$ cat src/rtl/instruction_fetch.sv
// Instruction fetch stage: issues word addresses to a 1-cycle synchronous memory
// and buffers returned instructions in a 2-entry FIFO with valid/ready handoff.
module instruction_fetch #(
  parameter logic [31:0] RESET_PC    = 32'd0,
  parameter int unsigned DEPTH_WORDS = 1024,
  parameter logic [7:0]  HALT_OPCODE = 8'h0F
) (
  input  logic        CLK,
  input  logic        RESET_N,
  output logic [31:0] ADDRESS,
  input  logic [31:0] INST,
  input  logic        BRANCH_TAKEN,
  input  logic [31:0] BRANCH_TARGET,
  output logic [31:0] INST_OUT,
  output logic [31:0] PC_OUT,
  output logic        VALID,
  input  logic        READY,
  output logic        HALTED
);

  localparam logic [31:0] PC_MASK = 32'(DEPTH_WORDS - 1);

  logic [31:0] fetch_pc_q, fetch_pc_d;
  logic        inflight_q, inflight_d;
  logic [31:0] inflight_pc_q, inflight_pc_d;
  logic [31:0] head_inst_q, head_inst_d, head_pc_q, head_pc_d;
  logic [31:0] tail_inst_q, tail_inst_d, tail_pc_q, tail_pc_d;
  logic [1:0]  count_q, count_d;
  logic        halt_pending_q, halt_pending_d;
  logic        halted_q, halted_d;

  logic        xfer, flush, issue, push, halt_xfer;
  logic [2:0]  occupancy;
  logic [1:0]  cnt;

  always_comb begin
    xfer      = (count_q != 2'd0) && READY;
    flush     = BRANCH_TAKEN && !halted_q;
    halt_xfer = xfer && (head_inst_q[31:24] == HALT_OPCODE);
    // Entries that will occupy the FIFO once the current in-flight word lands.
    occupancy = {1'b0, count_q} + {2'b00, inflight_q} - {2'b00, xfer};
    issue     = !halted_q && !halt_pending_q && !BRANCH_TAKEN && (occupancy <= 3'd1);
    // Words fetched behind a HALT are dropped on return.
    push      = inflight_q && !flush && !halt_pending_q;

    fetch_pc_d     = fetch_pc_q;
    inflight_d     = issue;
    inflight_pc_d  = inflight_pc_q;
    head_inst_d    = head_inst_q;
    head_pc_d      = head_pc_q;
    tail_inst_d    = tail_inst_q;
    tail_pc_d      = tail_pc_q;
    halt_pending_d = halt_pending_q;
    halted_d       = halted_q | halt_xfer;
    cnt            = count_q;

    if (flush) begin
      fetch_pc_d = BRANCH_TARGET & PC_MASK;
    end else if (issue) begin
      fetch_pc_d    = (fetch_pc_q + 32'd1) & PC_MASK;
      inflight_pc_d = fetch_pc_q;
    end

    if (xfer) begin
      head_inst_d = tail_inst_q;
      head_pc_d   = tail_pc_q;
      cnt         = count_q - 2'd1;
    end
    if (push) begin
      if (cnt == 2'd0) begin
        head_inst_d = INST;
        head_pc_d   = inflight_pc_q;
      end else begin
        tail_inst_d = INST;
        tail_pc_d   = inflight_pc_q;
      end
      cnt = cnt + 2'd1;
      if (INST[31:24] == HALT_OPCODE) halt_pending_d = 1'b1;
    end
    count_d = cnt;

    if (flush || halt_xfer) begin
      count_d        = 2'd0;
      halt_pending_d = 1'b0;
    end
  end

  always_ff @(posedge CLK) begin
    if (!RESET_N) begin
      fetch_pc_q     <= RESET_PC;
      inflight_q     <= 1'b0;
      inflight_pc_q  <= '0;
      head_inst_q    <= '0;
      head_pc_q      <= '0;
      tail_inst_q    <= '0;
      tail_pc_q      <= '0;
      count_q        <= 2'd0;
      halt_pending_q <= 1'b0;
      halted_q       <= 1'b0;
    end else begin
      fetch_pc_q     <= fetch_pc_d;
      inflight_q     <= inflight_d;
      inflight_pc_q  <= inflight_pc_d;
      head_inst_q    <= head_inst_d;
      head_pc_q      <= head_pc_d;
      tail_inst_q    <= tail_inst_d;
      tail_pc_q      <= tail_pc_d;
      count_q        <= count_d;
      halt_pending_q <= halt_pending_d;
      halted_q       <= halted_d;
    end
  end

  assign ADDRESS  = fetch_pc_q;
  assign INST_OUT = head_inst_q;
  assign PC_OUT   = head_pc_q;
  assign VALID    = (count_q != 2'd0);
  assign HALTED   = halted_q;

endmodule
$ cat config.mk
export PLATFORM = asap7
export DESIGN_NAME = instruction_fetch
export DESIGN_NICKNAME = d
export VERILOG_FILES = /design/src/rtl/instruction_fetch.sv
export SDC_FILE = /design/constraint.sdc
export NUM_CORES = 1
export LEC_CHECK = 0
export BUFFER_PORTS_ARGS = -buffer_cell BUFx3_ASAP7_75t_R
export CAP_MARGIN = 25
export CORE_MARGIN = 1.5
export CORE_UTILIZATION = 30
export CORNER = BC
export DETAILED_ROUTE_END_ITERATION = 10
export PLACE_DENSITY = 0.6
export SLEW_MARGIN = 0
export SYNTH_ARGS = -nofsm -noshare
export SYNTH_HDL_FRONTEND = slang
export SYNTH_SLANG_ARGS = --single-unit
$ cat constraint.sdc
# times in ps, capacitances in fF
create_clock -name CLK -period 170 [get_ports CLK]
set_input_delay 8.5 -clock CLK [delete_from_list [all_inputs] [get_ports CLK]]
set_output_delay 8.5 -clock CLK [all_outputs]
set_load 2 [all_outputs]
==> Word level (Yosys, flattened, before mapping) <==
Index checks and enable logic that the tools add are counted.
{ "totals": {"reg_bits": 131, "input_bits": 68, "output_inout_bits": 98, "wordCells": 52} }
{ "op_classes": {"n_addsub": 5, "magnitude_cmp": 1, "n_eq_ne": 2, "n_mux": 10, "n_bitwise": 4, "reduce_logical": 20} }
{ "ops": {"columns": ["op", "n"], "rows": [
  ["2-to-1 mux 32 bit", 6],
  ["2-to-1 mux 10 bit", 2],
  ["equality test 8 x 4 -> 1 bit (second input constant)", 2],
  ["adder 10 x 1 -> 10 bit (second input constant)", 1],
  ["logical AND 1 bit", 8],
  ["AND reduction 2 bit", 3],
  ["zero test 1 bit", 4],
  ["2-to-1 mux 2 bit", 2],
  ["nonzero test 2 bit", 2],
  ["adder 2 x 1 -> 3 bit", 1],
  ["less-or-equal comparator 3 x 1 -> 1 bit (second input constant)", 1],
  ["inverter 1 bit", 3],
  ["subtractor 3 x 1 -> 3 bit", 1],
  ["adder 2 x 1 -> 2 bit (second input constant)", 1],
  ["zero test 2 bit", 1],
  ["OR reduction 2 bit", 1],
  ["subtractor 2 x 1 -> 2 bit (second input constant)", 1],
  ["logical OR 1 bit", 1],
  ["OR 1 bit", 1]
]} }

==> Longest topological paths before layout <==
Gate-level depths: netlist (run 1).
{ "logic_depth": {"ltp_word": 7, "depth_mapped": 7, "ltp_nobuf": 4} }

==> Worst setup path after synthesis (run 1) <==
OpenSTA, ideal clock, no wires.
{ "synth_path": {"path_kind": "flip-flop to flip-flop", "start": "register halted_q (netlist: HALTED)", "end": "register head_inst_q[10] (netlist: INST_OUT[10])", "t_arrival_ps": 186.5, "required_ps": 163.1, "setup_slack_ps": -23.5, "stages_incl_launch_ff": 6, "period_less_slack_ps": 193.5, "path_cell_list": "DFFHQNx1 AND2x4 OR5x2 BUFx6f OA211x2 OA21x2"} }
{ "synth_between": {"elab_chain_len": 6} }
{ "synth_rtl": {"columns": ["item", "line_no", "source"], "rows": [
  ["start: declaration", "30", "logic halted_q, halted_d;"],
  ["start signal: assignment", "110", "halted_q <= halted_d;"],
  ["zero test 1 bit", "38", "flush = BRANCH_TAKEN && !halted_q;"],
  ["logical AND 1 bit", "38", null],
  ["zero test 1 bit", "44", "push = inflight_q && !flush && !halt_pending_q;"],
  ["logical AND 1 bit (2 in series)", "44", null],
  ["2-to-1 mux 32 bit", "69", "if (push) begin"],
  ["end signal: assignment", "104", "head_inst_q <= head_inst_d;"],
  ["end: declaration", "26", "logic [31:0] head_inst_q, head_inst_d, head_pc_q, head_pc_d;"]
]} }
No other way between the ends.
A chain may end at the register's enable or synchronous reset.

==> Worst setup path in the final report (run 1) <==
{ "layout_path": {"start": "register count_q[0]", "end": "register tail_inst_q[1]"} }
{ "layout_between": {"elab_chain_len": 6, "word_cells_on_any_way": 7} }
{ "layout_rtl": {"columns": ["item", "line_no", "source"], "rows": [
  ["start: declaration", "28", "logic [1:0] count_q, count_d;"],
  ["start signal: assignment", "108", "count_q <= count_d;"],
  ["parallel branches: the longest is 2 deep, another holds subtractor 2 x 1 -> 2 bit", null, null],
  ["2-to-1 mux 2 bit (*)", "64", "if (xfer) begin"],
  ["zero test 2 bit (*)", "70", "if (cnt == 2'd0) begin"],
  ["inverter 1 bit (no source line) (*)", null, null],
  ["AND reduction 2 bit (no source line) (*)", null, null],
  ["end signal: assignment", "106", "tail_inst_q <= tail_inst_d;"],
  ["end: declaration", "27", "logic [31:0] tail_inst_q, tail_inst_d, tail_pc_q, tail_pc_d;"]
]} }
Every way passes the cells marked *.

==> flow_summary.ini, run 1 <==
[run_status]
outcome = complete, but fails checks
failed_checks = negative setup slack

[worst_setup_path]
reg2regPathDepth = 7
crit_fanout = 7
path_class = register to register
crit_required_ps = 224
start_kind = register
worst-path-buf-inv = 3
worst_r2r_endpoint = tail_inst_q[1]
cp.arrival_ps = 243
crit_path_end_kind = register
cpMostUsedCell = BUFx6f
critPathTopFamily = buffers and inverters
reg2reg_slack_ps = -19
r2r-start = count_q[0]
cp_slowest_cell = DFFHQNx1
crit_path_cell_trace = BUFx6f -> OA21x2 -> OR4x2 -> BUFx6f -> BUFx6f -> NAND2x1 -> OA211x2
critical_path.max_stage_delay_ps = 38

[timing]
fmax_mhz = 5289
drv_slew = 0
tightest_slew_ps = 63.73
maxSlewHeadroom_pct = 80.09
finalClockSkew_ps = 3.858
setup_viol = 127
setup_ws_ps = -19.07
hold_viol_final = 0
fin_setup_tns_ps = -1723
layout_min_cycle_time_ps = 189.1
fin_crit_sh_pct = 111.2
rsz0062_at_grt = yes

[routing]
via_per_inst = 6.124
wirelength_mm = 2.208
post-route-drc-count = 0
wire_per_inst_um = 1.897
antenna_left = 0
drt_first_pass_iters = 3
vias = 7128
drtIter0Drc = 191

[synth]
synth.cell_area_um2 = 89.36
yosysTopAreaCell = DFFHQNx1
yosys-top-cells-area = DFFHQNx1 43%, OA211x2 11%, INVx1 6.3%
synth_area_per_cell_um2 = 0.1248
syn_inst = 716
synth-seq-area-share_pct = 42.75
ys_seq_elements = 131
synthTopCellsByCount = 131 x DFFHQNx1, 128 x INVx1, 84 x OA211x2
yosysMostFrequentCell = DFFHQNx1
ys.flop_type = DFFHQNx1
synth_cell_types = 36
async_flop_share_pct = 0
yosys.area.top_type_share_pct = 42.75
ys.warnings.count = 1

[worst_hold_path]
hold_start = INST[1]
hold_class = primary input to register
min_path_cells = 5
hold_end = tail_inst_q[1]

[flow_run]
cap_violations = 0

[die]
fp.dieH_um = 20.26
core_um2 = 293.0
fp.dieW_um = 20.26
start_util_pct = 30.50
rows = 63
dieArea_um2 = 410.4
design.portCount = 166

[power_and_ir_drop]
total_power_uw = 3158
leakagePower_uw = 0.09412
p_per_area_nw_per_um2 = 24480
ir_drop_uv = 9554

[finish]
area_growth_pct = 44.33
drive_gt1_share_pct = 58.19
nets = 1093
fill_cells = 1429
antenna_cells = 0

[clock_network]
cts_buffer_depth = 2
cts.sinks = 131
cts_buffers = 17
htree_levels = 4
cts_root_buf = BUFx4
cts_tree = done
clock_latency_ps = 62
clkTransAtPathRegs_ps = 12

[global_route]
grt_pass1_vias = 6735
grt_pass1_wl_mm = 3.374
grt.overflow.total = 0
grt_usage_pct = 6.339
grt_start_max_net_pins = 31

[place]
hpwl_mm = 1.464
gp_congestion = 0.5351
dp_slack_ps = -21.19
port_buffers = 121
## layer usage
layer / part of all wire, % / routed length [um] / up-vias / GRT usage (%)
M1: - / - / 2927 / -
M6: 0 / 0 / 0 / 0
M4: 7.9 / 174 / 77 / 2.282
M5: 3.4 / 76 / 0 / 1.811
M7: 0 / 0 / - / 0
M3: 45 / 992 / 348 / 11.83
M2: 44 / 964 / 3776 / 15.08
## logic make-up (layout without fill, tap and decap cells)
| family | count (synthesis) | in the layout | share of synthesized area [%] |
|---|---|---|---|
| AOI/OAI and AO/OA | 195 | 195 | 24.49 |
| xor gates and xnor gates | 1 | 1 | 0.1795 |
| buffers and inverters | 204 | 505 | 13.15 |
| DFF | 131 | 131 | 42.75 |
| other | 1 | 22 | 0.04895 |
| and+or+nand+nor | 184 | 184 | 19.38 |
## placed cells by master (no fill, tap or decap), types with 26 or more instances in the layout
| cell | n |
|---|---|
| DFFHQNx1 | 127 |
| BUFx3 | 158 |
| AO21x1 | 38 |
| AND2x2 | 38 |
| OA21x2 | 46 |
| NAND2x2 | 31 |
| INVx1 | 126 |
| NOR2x1 | 26 |
| BUFx2 | 140 |
| OA211x2 | 84 |
| BUFx6f | 32 |
## through the flow
step	cells	utilization, %	instance area [um2]	hold WS (ps)
floorplan	737	-	90.57	13.70
global placement	965	35.67	104.5	24.73
detailed placement	965	35.67	104.5	24.63
CTS	1147	42.41	124.3	0.1375
global route	1164	44.02	129.0	0.04846
finish	1164	44.02	129.0	2.524
## where the power goes
| group | switching, uW | internal (uW) | total, uW |
|---|---|---|---|
| logic | 180 | 230 | 410 |
| registers | 14.6 | 1200 | 1220 |
| clock network | 547 | 984 | 1530 |
## sequential cells by signal (all words and copies together), names as in the netlist
name,flops
INST_OUT,32
PC_OUT,32
tail_inst_q,32
ADDRESS,10
inflight_pc_q,10
tail_pc_q,10
count_q,2
HALTED,1
halt_pending_q,1
inflight_q,1
## repair_timing
| item | 4_1_cts | 5_1_grt |
|---|---|---|
| cloned | 6 | 8 |
| resized for setup | 42 | 59 |
| hold endpoints to repair | 80 | 1 |
| setup buffers | 5 | 10 |
| pin swaps | 15 | 12 |
| setup endpoints to repair | 130 | 130 |
| hold buffers | 139 | 1 |
## final cells by class
cell class                      count  area [um2]  share of cell area, %
Clock buffer                       23       5.584                  4.330
Clock inverter                      9       1.079                 0.8365
Inverter                          128       5.657                  4.386
Multi-Input combinational cell    380       42.35                  32.84
Sequential cell                   131       38.26                  29.66
Tap cell                          126       3.674                  2.849
Tie cell                           22      0.9623                 0.7461
Timing Repair Buffer              345       31.41                  24.35
## worst max path at each step
stage	start	end	slack, ps	cells past startpoint
floorplan	count_q[0]	tail_inst_q[10]	-15	7
global placement	count_q[1]	ADDRESS[8]	-20	6
detailed placement	count_q[1]	ADDRESS[8]	-21	6
CTS	count_q[0]	VALID	-16	5
global route	count_q[1]	tail_pc_q[6]	-23	6
finish	count_q[0]	tail_inst_q[1]	-19	7
## worst register-to-register path, delay by kind of cell, from the launching register on
family,cells,stage delay [ps]
flops,1,38
buf+inv,3,59
compound gates,2,41
simple gates,2,44
(Power assumes the default switching activity.)
==> inputs of run 2 (changes only) <==
Settings changed: ABC_AREA from default to 1.
==> flow_summary.ini, run 2 <==
[routing]
m2_length_um = 904
vias = 6797
wirelength_mm = 2.115
wire_per_inst_um = 1.779
via_per_inst = 5.717
antenna_left = 0
route.m3.wl_mm = 1.008
post-route-drc-count = 0
wl_m4_um = 116
drtIter0Drc = 71
drt_first_pass_iters = 3

[synth]
yosys-top-cells-area = DFFHQNx1 42%, NOR2x1 10%, OAI21x1 7.9%
yosys.area.top_type_share_pct = 41.82
ys.flop_type = DFFHQNx1
syn_inst = 695
yosysMostFrequentCell = DFFHQNx1
yosysTopAreaCell = DFFHQNx1
ys_seq_elements = 131
ys.warnings.count = 1
synth_cell_types = 25
synth_area_per_cell_um2 = 0.1314
async_flop_share_pct = 0
synth-seq-area-share_pct = 41.82
synthTopCellsByCount = 131 x DFFHQNx1, 107 x NOR2x1, 98 x INVx1
synth.cell_area_um2 = 91.34

[worst_setup_path]
r2r-start = HALTED
worst_r2r_endpoint = PC_OUT[2]
critPathTopFamily = simple AND/OR/NAND/NOR gates
crit_required_ps = 220
cp_slowest_cell = DFFHQNx1
crit_path_start = HALTED
cpMostUsedCell = NAND2x2
reg2reg_slack_ps = -6
crit_fanout = 7
worst-path-buf-inv = 2
path_depth = 7
start_kind = register
crit_path_end = PC_OUT[2]
crit_path_cell_trace = NAND2x2 -> AND3x4 -> NAND2x2 -> INVx5 -> BUFx6f -> AO21x1 -> NOR2x1
path_class = register to register
critical_path.max_stage_delay_ps = 45
cp.arrival_ps = 226
crit_path_end_kind = register
reg2regPathDepth = 7

[die]
core_um2 = 300.5
rows = 64
fp.dieH_um = 20.45
dieArea_um2 = 418.2
fp.dieW_um = 20.45
design.portCount = 166
start_util_pct = 30.40

[power_and_ir_drop]
leakagePower_uw = 0.09371
p_per_area_nw_per_um2 = 24950
ir_drop_uv = 8696

[clock_network]
htree_levels = 4
clock_latency_ps = 62
cts_buffers = 17
cts_tree = done
clkTransAtPathRegs_ps = 12
cts_buffer_depth = 2
cts_root_buf = BUFx4
cts.sinks = 131

[run_status]
failed_checks = negative setup slack
outcome = complete, but fails checks

[timing]
layout_min_cycle_time_ps = 175.6
hold_viol_final = 0
fmax_mhz = 5696
tightest_slew_ps = 56.49
drv_slew = 0
maxSlewHeadroom_pct = 82.35
fin_crit_sh_pct = 103.3
setup_viol = 34
setup_ws_ps = -5.552
finalClockSkew_ps = 3.746
fin_setup_tns_ps = -71.17
rsz0062_at_grt = yes

[worst_hold_path]
hold_class = primary input to register

[global_route]
grt_usage_pct = 5.876
grt.overflow.total = 0
grt_pass1_vias = 6435
grt_start_max_net_pins = 37
grt_pass1_wl_mm = 3.137

[finish]
layout_commonest_cell = BUFx2
nets = 1117
mostFrequentLayoutCells = 166 x BUFx2, 156 x BUFx3, 130 x DFFHQNx1
antenna_cells = 0
design_area_um2 = 136.0
drive_gt1_share_pct = 49.86
area_growth_pct = 48.91
fill_cells = 1454

[flow_run]
cap_violations = 0

[place]
port_buffers = 121
hpwl_mm = 1.447
place_area_um2 = 110.1
gp_congestion = 0.5176
## run 2: changes by cell type in the layout (fill, tap and decap cells not counted), moves of 13 or more
| cell | change |
|---|---|
| OA211x2 | -84 |
| NOR2x1 | +60 |
| OAI21x1 | +60 |
| AOI21x1 | +50 |
| INVx1 | -32 |
| AND2x2 | -30 |
| AOI211x1 | +28 |
| BUFx2 | +26 |
| AO21x1 | -25 |
| NOR2x2 | +20 |
| AND3x1 | -19 |
| OA21x2 | +14 |
| OR3x1 | -14 |
| NAND2x2 | -13 |
## run 2: timing repair
action                     4_1_cts  5_1_grt
hold endpoints to repair        80        1
cloned                           1       14
setup buffers                    2       13
setup endpoints to repair       22      115
gates resized for setup          9       66
hold buffers                   164        1
pin swaps                        4       38
## run 2: cell type report
cell class | instances | area (um2) | share of cell area, %
Clock buffer | 26 | 6.532 | 4.802
Clock inverter | 5 | 0.4228 | 0.3109
Inverter | 100 | 4.549 | 3.344
Multi-Input combinational cell | 399 | 45.77 | 33.65
Sequential cell | 131 | 38.21 | 28.10
Tap cell | 128 | 3.732 | 2.744
Tie cell | 22 | 0.9623 | 0.7075
Timing Repair Buffer | 378 | 35.84 | 26.35
## run 2: worst min path at each step
stage                     depth (start not counted)             start         endpoint
after floorplan                                   2          INST[27]  tail_inst_q[27]
after detailed placement                          3  BRANCH_TARGET[0]       ADDRESS[0]
final                                             5      BRANCH_TAKEN       ADDRESS[0]
after CTS                                         5          INST[31]  tail_inst_q[31]
after global routing                              5          INST[31]  tail_inst_q[31]
after global placement                            3  BRANCH_TARGET[0]       ADDRESS[0]
## run 2: layer usage
metal | share of wire, % | vias up | global-route usage (%)
M7 | 0 | - | 0
M3 | 48 | 254 | 11.72
M4 | 5.5 | 97 | 1.829
M1 | - | 2905 | -
M5 | 4.1 | 0 | 1.942
M2 | 43 | 3541 | 13.11
M6 | 0 | 0 | 0
## run 2: cells by family after synthesis
family                 share of synthesized area (%)
buffers and inverters                          10.42
AND/OR/NAND/NOR                                15.95
AO/OA/AOI/OAI                                  31.06
flip-flops                                     41.82
XOR/XNOR                                      0.7023
other                                        0.04789
## run 2: where the power goes
group          internal [uW]  switching [uW]
logic                    263             257
clock network           1130             516
registers               1210            19.2
## run 2: worst reg2reg max path, delay by kind of cell, from the launching register on
kind	cells	stage delay (ps)
buf+inv	2	41
simple gates	4	63
flops	1	45
compound gates	1	17
## run 2: through the flow
step           utilization (%)  power [uW]  instances  hold slack, ps  setup WS (ps)
4_1_cts                  43.13        3385       1161         0.03335         -4.757
2_1_floorplan                -        1541        716           11.21         -9.195
3_3_place_gp             36.63        1667        963           23.83         -2.378
5_1_grt                  45.27        3476       1189          0.1353         -10.71
3_5_place_dp             36.63        1667        963           24.11         -4.724
6_report                 45.27        3393       1189           3.108         -5.552
==> inputs of run 3 (changes only) <==
==> constraint.sdc (replaced) <==
# times in ps, capacitances in fF
create_clock -name CLK -period 170 [get_ports CLK]
set_input_delay 34 -clock CLK [delete_from_list [all_inputs] [get_ports CLK]]
set_output_delay 34 -clock CLK [all_outputs]
set_load 2 [all_outputs]
==> flow_summary.ini, run 3 (synthesized netlist as in run 2, its figures left out) <==
[timing]
drv_slew = 0
tightest_slew_ps = 52.93
fin_crit_sh_pct = 106.8
setup_viol = 82
layout_min_cycle_time_ps = 181.6
rsz0062_at_grt = yes
fin_setup_tns_ps = -372.7
setup_ws_ps = -11.62
finalClockSkew_ps = 3.546
fmax_mhz = 5506
hold_viol_final = 0
worst_hold_slack_ps = 3.805
maxSlewHeadroom_pct = 83.46

[worst_setup_path]
crit_path_end_kind = register
worst-path-buf-inv = 3
path_class = register to register
r2r-start = HALTED
critical_path.max_stage_delay_ps = 39
cpMostUsedCell = NAND2x2
start_kind = register
cp.arrival_ps = 238
crit_fanout = 5
crit_required_ps = 227
crit_path_start = HALTED
crit_path_cell_trace = BUFx3 -> NAND2x2 -> AND3x4 -> NAND2x2 -> NAND2x2 -> INVx4 -> BUFx6f -> NAND2x2 -> OAI21x1
critPathTopFamily = simple AND/OR/NAND/NOR gates
cp_slowest_cell = DFFHQNx1

[finish]
mostFrequentLayoutCells = 179 x BUFx3, 130 x DFFHQNx1, 94 x NOR2x1
fill_cells = 1500
nets = 1048
layout_commonest_cell = BUFx3
drive_gt1_share_pct = 47.03
area_growth_pct = 41.20
antenna_cells = 0

[clock_network]
cts_root_buf = BUFx4
cts_buffer_depth = 2
cts_buffers = 17
clkTransAtPathRegs_ps = 12
clock_latency_ps = 62
htree_levels = 4
cts.sinks = 131
cts_tree = done

[global_route]
grt_start_max_net_pins = 25
grt_pass1_wl_mm = 3.079
grt.overflow.total = 0
grt_usage_pct = 5.851
grt_pass1_vias = 6106

[routing]
wirelength_mm = 2.065
drtIter0Drc = 116
m2_length_um = 864
vias = 6568
post-route-drc-count = 0
route.m3.wl_um = 986
wl_m4_um = 126
via_per_inst = 5.859
antenna_left = 0
drt_first_pass_iters = 2
wire_per_inst_um = 1.842

[die]
fp.dieH_um = 20.45
core_um2 = 300.5
dieArea_um2 = 418.2
rows = 64
fp.dieW_um = 20.45
design.portCount = 166
start_util_pct = 30.40

[run_status]
failed_checks = negative setup slack
outcome = complete, but fails checks

[power_and_ir_drop]
ir_drop_uv = 8113
leakagePower_uw = 0.08782
p_per_area_nw_per_um2 = 24330

[worst_hold_path]
hold_class = primary input to register
hold_start = INST[30]

[place]
hpwl_mm = 1.446
gp_congestion = 0.5119
port_buffers = 121

[flow_run]
cap_violations = 0
-- run 3: changes by cell type in the layout (fill, tap and decap cells not counted), moves of 4 or more --
cell,change
BUFx2,-86
BUFx24,-4
BUFx3,+23
INVx1,-12
INVx2,+11
NOR2x1,+8
NOR2x2,-8
-- run 3: power breakdown --
part	leakage, uW	total [uW]	internal (uW)	switching, uW
registers	0.0215	1230	1210	17.6
logic	0.0608	496	240	255
clock network	0.00551	1410	859	555
-- run 3: worst paths after layout --
check	endpoint	slack, ps	cells past startpoint
worst max-delay path	PC_OUT[6]	-12	9
worst min-delay path	INST_OUT[30]	4	4
worst max register to register	PC_OUT[6]	-12	9
worst min register to register	PC_OUT[26]	37	1
-- run 3: worst min-delay path, delay by kind of cell --
family	cells	cell delay, ps
simple gates	1	8
compound gates	1	9
buf+inv	2	24
-- run 3: layout make-up --
type | count | area (um2) | area share (%)
timing repair buffer | 309 | 29.77 | 23.08
sequential | 131 | 38.21 | 29.63
multi-input combinational | 399 | 45.48 | 35.26
clock inverter | 10 | 1.181 | 0.9157
clock buffer | 22 | 4.913 | 3.810
inverter | 100 | 4.724 | 3.663
tap | 128 | 3.732 | 2.894
tie | 22 | 0.9623 | 0.7461
-- run 3: what timing repair did --
action	4_1_cts	5_1_grt
setup endpoints to repair	31	136
resized for setup	33	49
hold buffers	78	0
cloned	5	9
pin swaps	13	30
hold endpoints to repair	76	0
setup buffers	25	16
-- run 3: through the flow --
stage               setup slack, ps  area [um2]  utilization (%)  std cells  total power, uW
detailed placement           -5.914       109.5            36.45        960             1666
global route                 -16.00       129.0            42.93       1121             3221
CTS                          -12.07       124.5            41.44       1097             3135
finish                       -11.62       129.0            42.93       1121             3138
floorplan                    -9.195       94.17                -        716             1541
global placement             -4.540       109.5            36.45        960             1666
-- run 3: per-layer routing --
metal / vias to the layer above / global-route usage [%] / part of all wire, %
M7: - / 0 / 0
M6: 0 / 0 / 0
M5: 0 / 2.137 / 4.3
M4: 101 / 1.848 / 6.1
M3: 281 / 11.72 / 48
M2: 3418 / 12.80 / 42
M1: 2768 / - / -
